--- config.mk ---
export PLATFORM = ihp-sg13g2
export DESIGN_NAME = hazard_unit
export DESIGN_NICKNAME = d
export VERILOG_FILES = /design/src/rtl/hazard_unit.sv
export SDC_FILE = /design/constraint.sdc
export NUM_CORES = 1
export LEC_CHECK = 0
export BUFFER_PORTS_ARGS = -buffer_cell sg13g2_buf_2
export CORE_MARGIN = 30
export CORE_UTILIZATION = 58
export DETAILED_ROUTE_END_ITERATION = 16
export GPL_ROUTABILITY_DRIVEN = 0
export PLACE_DENSITY_LB_ADDON = 0.2
export SETUP_SLACK_MARGIN = 0.15
export SYNTH_ARGS = -nofsm -noshare
export SYNTH_HDL_FRONTEND = slang
export SYNTH_SLANG_ARGS = --single-unit
--- constraint.sdc ---
create_clock -name clk -period 3.8 [get_ports clk]
set_input_delay 0.57 -clock clk [delete_from_list [all_inputs] [get_ports clk]]
set_output_delay 0.57 -clock clk [all_outputs]
set_load 0.05 [all_outputs]
--- src/rtl/hazard_unit.sv ---
// Hazard unit for the 5-stage ARM-subset pipeline: operand forwarding, load-use stalls,
// branch/PC-write flushes, data-memory wait freezing and saturating hazard statistics.
module hazard_unit #(
    parameter int CNT_W       = 16,
    parameter int MEM_TIMEOUT = 64
) (
    input  logic             clk,
    input  logic             reset,
    input  logic             Match_1E_M,
    input  logic             Match_1E_W,
    input  logic             Match_2E_M,
    input  logic             Match_2E_W,
    input  logic             Match_12D_E,
    input  logic             RegWriteM,
    input  logic             RegWriteW,
    input  logic             MemtoRegE,
    input  logic             BranchTakenE,
    input  logic             PCWrPendingF,
    input  logic             PCSrcW,
    input  logic             MemReqM,
    input  logic             MemReadyM,
    output logic [1:0]       ForwardAE,
    output logic [1:0]       ForwardBE,
    output logic             StallF,
    output logic             StallD,
    output logic             StallE,
    output logic             StallM,
    output logic             FlushD,
    output logic             FlushE,
    output logic             FlushW,
    output logic             mem_timeout,
    output logic [CNT_W-1:0] ldstall_cnt,
    output logic [CNT_W-1:0] flush_cnt
);

    localparam int WAIT_W = $clog2(MEM_TIMEOUT + 1);

    typedef enum logic [1:0] {
        RUN     = 2'd0,
        MEMWAIT = 2'd1,
        PCDRAIN = 2'd2
    } state_t;

    state_t            r_state;
    state_t            w_next_state;
    logic [WAIT_W-1:0] r_wait_cnt;
    logic              r_mem_timeout;
    logic [CNT_W-1:0]  r_ldstall_cnt;
    logic [CNT_W-1:0]  r_flush_cnt;

    logic w_ldstall;
    logic w_mem_miss;
    logic w_freeze;
    logic w_timeout_hit;
    logic w_ldstall_event;

    assign w_ldstall  = Match_12D_E & MemtoRegE;
    assign w_mem_miss = MemReqM & ~MemReadyM;

    // A fresh miss freezes the pipe in the same cycle, before the state register catches up.
    assign w_freeze = reset & (w_mem_miss | ((r_state == MEMWAIT) & ~MemReadyM));

    assign w_timeout_hit   = w_freeze & (r_wait_cnt >= WAIT_W'(MEM_TIMEOUT - 1));
    assign w_ldstall_event = reset & ~w_freeze & w_ldstall;

    // NOTE: every always_comb assigns all of its outputs first so no path can infer a latch.
    always_comb begin
        w_next_state = r_state;
        if (w_mem_miss) begin
            w_next_state = MEMWAIT;
        end else begin
            case (r_state)
                MEMWAIT: if (MemReadyM) w_next_state = PCWrPendingF ? PCDRAIN : RUN;
                RUN:     if (PCWrPendingF) w_next_state = PCDRAIN;
                PCDRAIN: if (PCSrcW & ~PCWrPendingF) w_next_state = RUN;
                default: w_next_state = RUN;
            endcase
        end
    end

    always_comb begin
        ForwardAE = 2'b00;
        ForwardBE = 2'b00;
        StallF    = 1'b0;
        StallD    = 1'b0;
        StallE    = 1'b0;
        StallM    = 1'b0;
        FlushD    = 1'b0;
        FlushE    = 1'b0;
        FlushW    = 1'b0;
        if (!reset) begin
            FlushD = 1'b1;
            FlushE = 1'b1;
            FlushW = 1'b1;
        end else begin
            if (Match_1E_M & RegWriteM)      ForwardAE = 2'b10;
            else if (Match_1E_W & RegWriteW) ForwardAE = 2'b01;
            if (Match_2E_M & RegWriteM)      ForwardBE = 2'b10;
            else if (Match_2E_W & RegWriteW) ForwardBE = 2'b01;

            if (w_freeze) begin
                StallF = 1'b1;
                StallD = 1'b1;
                StallE = 1'b1;
                StallM = 1'b1;
                FlushW = 1'b1;
            end else begin
                StallF = w_ldstall | PCWrPendingF;
                StallD = w_ldstall;
                FlushD = PCWrPendingF | PCSrcW | BranchTakenE;
                FlushE = w_ldstall | BranchTakenE;
            end
        end
    end

    // NOTE: sequential state uses non-blocking assignments so all registers update from pre-edge values.
    always_ff @(posedge clk) begin
        if (!reset) begin
            r_state       <= RUN;
            r_wait_cnt    <= '0;
            r_mem_timeout <= 1'b0;
            r_ldstall_cnt <= '0;
            r_flush_cnt   <= '0;
        end else begin
            r_state <= w_next_state;

            if (w_freeze) begin
                if (r_wait_cnt != WAIT_W'(MEM_TIMEOUT)) r_wait_cnt <= r_wait_cnt + WAIT_W'(1);
            end else begin
                r_wait_cnt <= '0;
            end
            if (w_timeout_hit) r_mem_timeout <= 1'b1;

            if (w_ldstall_event && (r_ldstall_cnt != '1)) r_ldstall_cnt <= r_ldstall_cnt + CNT_W'(1);
            if (FlushE && (r_flush_cnt != '1))            r_flush_cnt   <= r_flush_cnt + CNT_W'(1);
        end
    end

    // The timeout is visible during the very cycle the wait length reaches the limit.
    assign mem_timeout = r_mem_timeout | w_timeout_hit;
    assign ldstall_cnt = r_ldstall_cnt;
    assign flush_cnt   = r_flush_cnt;

endmodule

==> run metrics <==
sequential area share after synthesis=0.505; drt wl/cell=22.1 um; Post-Synthesis Cells=246; area leader, netlist=dfrbpq_1; crit path DAT=1650 ps; RSZ-0062 raised after global routing=false; clock latency on the worst-skew pair=230 ps; dominant cells by area after synthesis=dfrbpq_1 51%, nor2_1 5.3%, xnor2_1 4.6%; Clock Sinks=42; GR Overflow Total=0; crit path buf inv count=5; via count=1956; P_leak=138 nW; largest net degree at the start of global routing=9; critical path capture point type=primary output; Clk pin slew, worst setup/hold paths=40 ps; Slew headroom=0.830; Critical Path Start=reset; hold path start=r_state[0]; Ys Warns=1; max-fanout violation count=0; vias per cell=5.39; Startpoint Class=primary input; Final ANT Viol Nets=0; Max Root-Sink Buffers=2; # H-tree levels=3; min-delay worst type=register to register; Fin Setup TNS=0 ps; first-pass GRT wire length=12200 um; share of layout cells above drive strength 1=0.204; Synth Register Bits=42; core area=6950 um2; Max rail drop VDD=0.00211 V; slack of the worst reg-to-reg path=2290 ps; Detailed Routing Iterations Pass 1=4; Final Cycle Share=0.585; initial core utilization=0.586; initial antenna violation count=0; worst-path fanout max=6; initial DRC count=164; Slew @ Worst Pin=427 ps; Final Hold Fails=0; minimum clock period=2220 ps; GRT Resource Usage Total=0.0538; hold slack=297 ps; # rows=22; fillers=336; Slew Viols, Final=0; PD cells=170 nW/um2; Worst path slowest cell=nor3_1; critical path type=primary input to primary output; vias in the first global route=1989; Clock Skew=5.28 ps; synthesized area per cell=16.6 um2; chip width=144 um; commonest non-fill, non-tap cell in the layout=buf_2; clock root buffer=buf_4; run status=finished, final reports clean; worst r2r src=r_state[1]; Die Y=144 um; Top Ports=59; Num CTS Buffers=9; CTS tree=done; CP required=3230 ps; most frequent cells in the layout=58 x buf_2, 42 x dfrbpq_1, 42 x tiehi; Post-Route WL=8010 um; Post-CTS Setup Bufs=0; n_diodes=0; post-synth cell types=31; max frequency=450 MHz; Mapped Area=4070 um2; Slowest Stage Delay on Critical Path=360 ps; Final nets=374; DP HPWL=6440 um; Synth top area share=0.505; # Max-Cap Violations=0; post-route worst setup slack=1580 ps; hold buffer count at cts=0; port bufs=58; die area=20700 um2; worst-path cell chain=buf_2 > buf_1 > buf_1 > inv_1 > nor3_1 > nor2_1 > buf_2; Area Growth Syn to Fin=24.6%; post-CTS resize count=0; DP Worst Slack=1580 ps; Tapcells=0; setup violators final=0; CP delay by family, top=buffers and inverters; DRC Markers=0
synth_stat cells:
master    count
inv_4         1
nand2b_1      3
or3_1         7
nand2_2       2
xnor2_1      13
nand4_1       7
a21oi_2       1
tiehi         1
and4_1        5
nor4_2        2
nand2_1      13
or4_1         2
nor2b_1       3
or2_1         3
o21ai_1      10
xor2_1        2
mux2_1        4
nor2_1       30
and2_1        5
buf_4         1
nor3_1       14
a21o_1        5
a221oi_1      2
nand3_1      11
a21oi_1      17
inv_1        16
dfrbpq_1     42
and3_1        7
nor3_2        1
nor4_1        9
buf_1         7
routing by layer:
metal	track usage	wire length, um	vias to the layer above
Metal4	0	78	0
Metal3	0.0875	3770	27
Metal1	-	-	1079
Metal2	0.133	4160	850
Metal5	0	0	-
area by class of cell:
class,instances,area [um2],area share
clock inverters,6,32.7,0.00644
repair buffers,69,606,0.119
tie cells,42,305,0.0601
multi-input cells,178,1840,0.363
inverters,17,98.0,0.0193
clock buffers,9,131,0.0258
flip-flops and latches,42,2060,0.406
power by group:
group          switching [mW]  internal [mW]
Combinational          0.0419         0.0175
Clock                   0.102         0.0918
Sequential            0.00448          0.603
through the flow:
stage | cells | utilization | total power [mW] | cell area, um2
floorplan | 287 | - | 0.654 | 4370
CTS | 363 | 0.730 | 0.865 | 5070
finish | 363 | 0.730 | 0.860 | 5070
detailed placement | 348 | 0.707 | 0.674 | 4910
global route | 363 | 0.730 | 0.888 | 5070
global placement | 348 | 0.707 | 0.673 | 4910
cell families after synthesis:
group,share of synthesized area
xor gates and xnor gates,0.0535
buffers and inverters,0.0401
muxes,0.0178
other,0.00178
DFF,0.505
and+or+nand+nor,0.295
AOI/OAI and AO/OA,0.0865
worst paths after layout:
kind	endpoint	cells after the start
worst max-delay path	FlushE	7
worst min-delay path	r_state[1]	1
worst max register to register	flush_cnt[8]	9
worst min register to register	r_state[1]	1
sequential cells by signal (all words and copies together) (netlist names):
signal / cells
flush_cnt: 16
ldstall_cnt: 16
r_mem_timeout: 1
r_wait_cnt: 7
r_state: 2
Power figures use the tool's default switching activity.
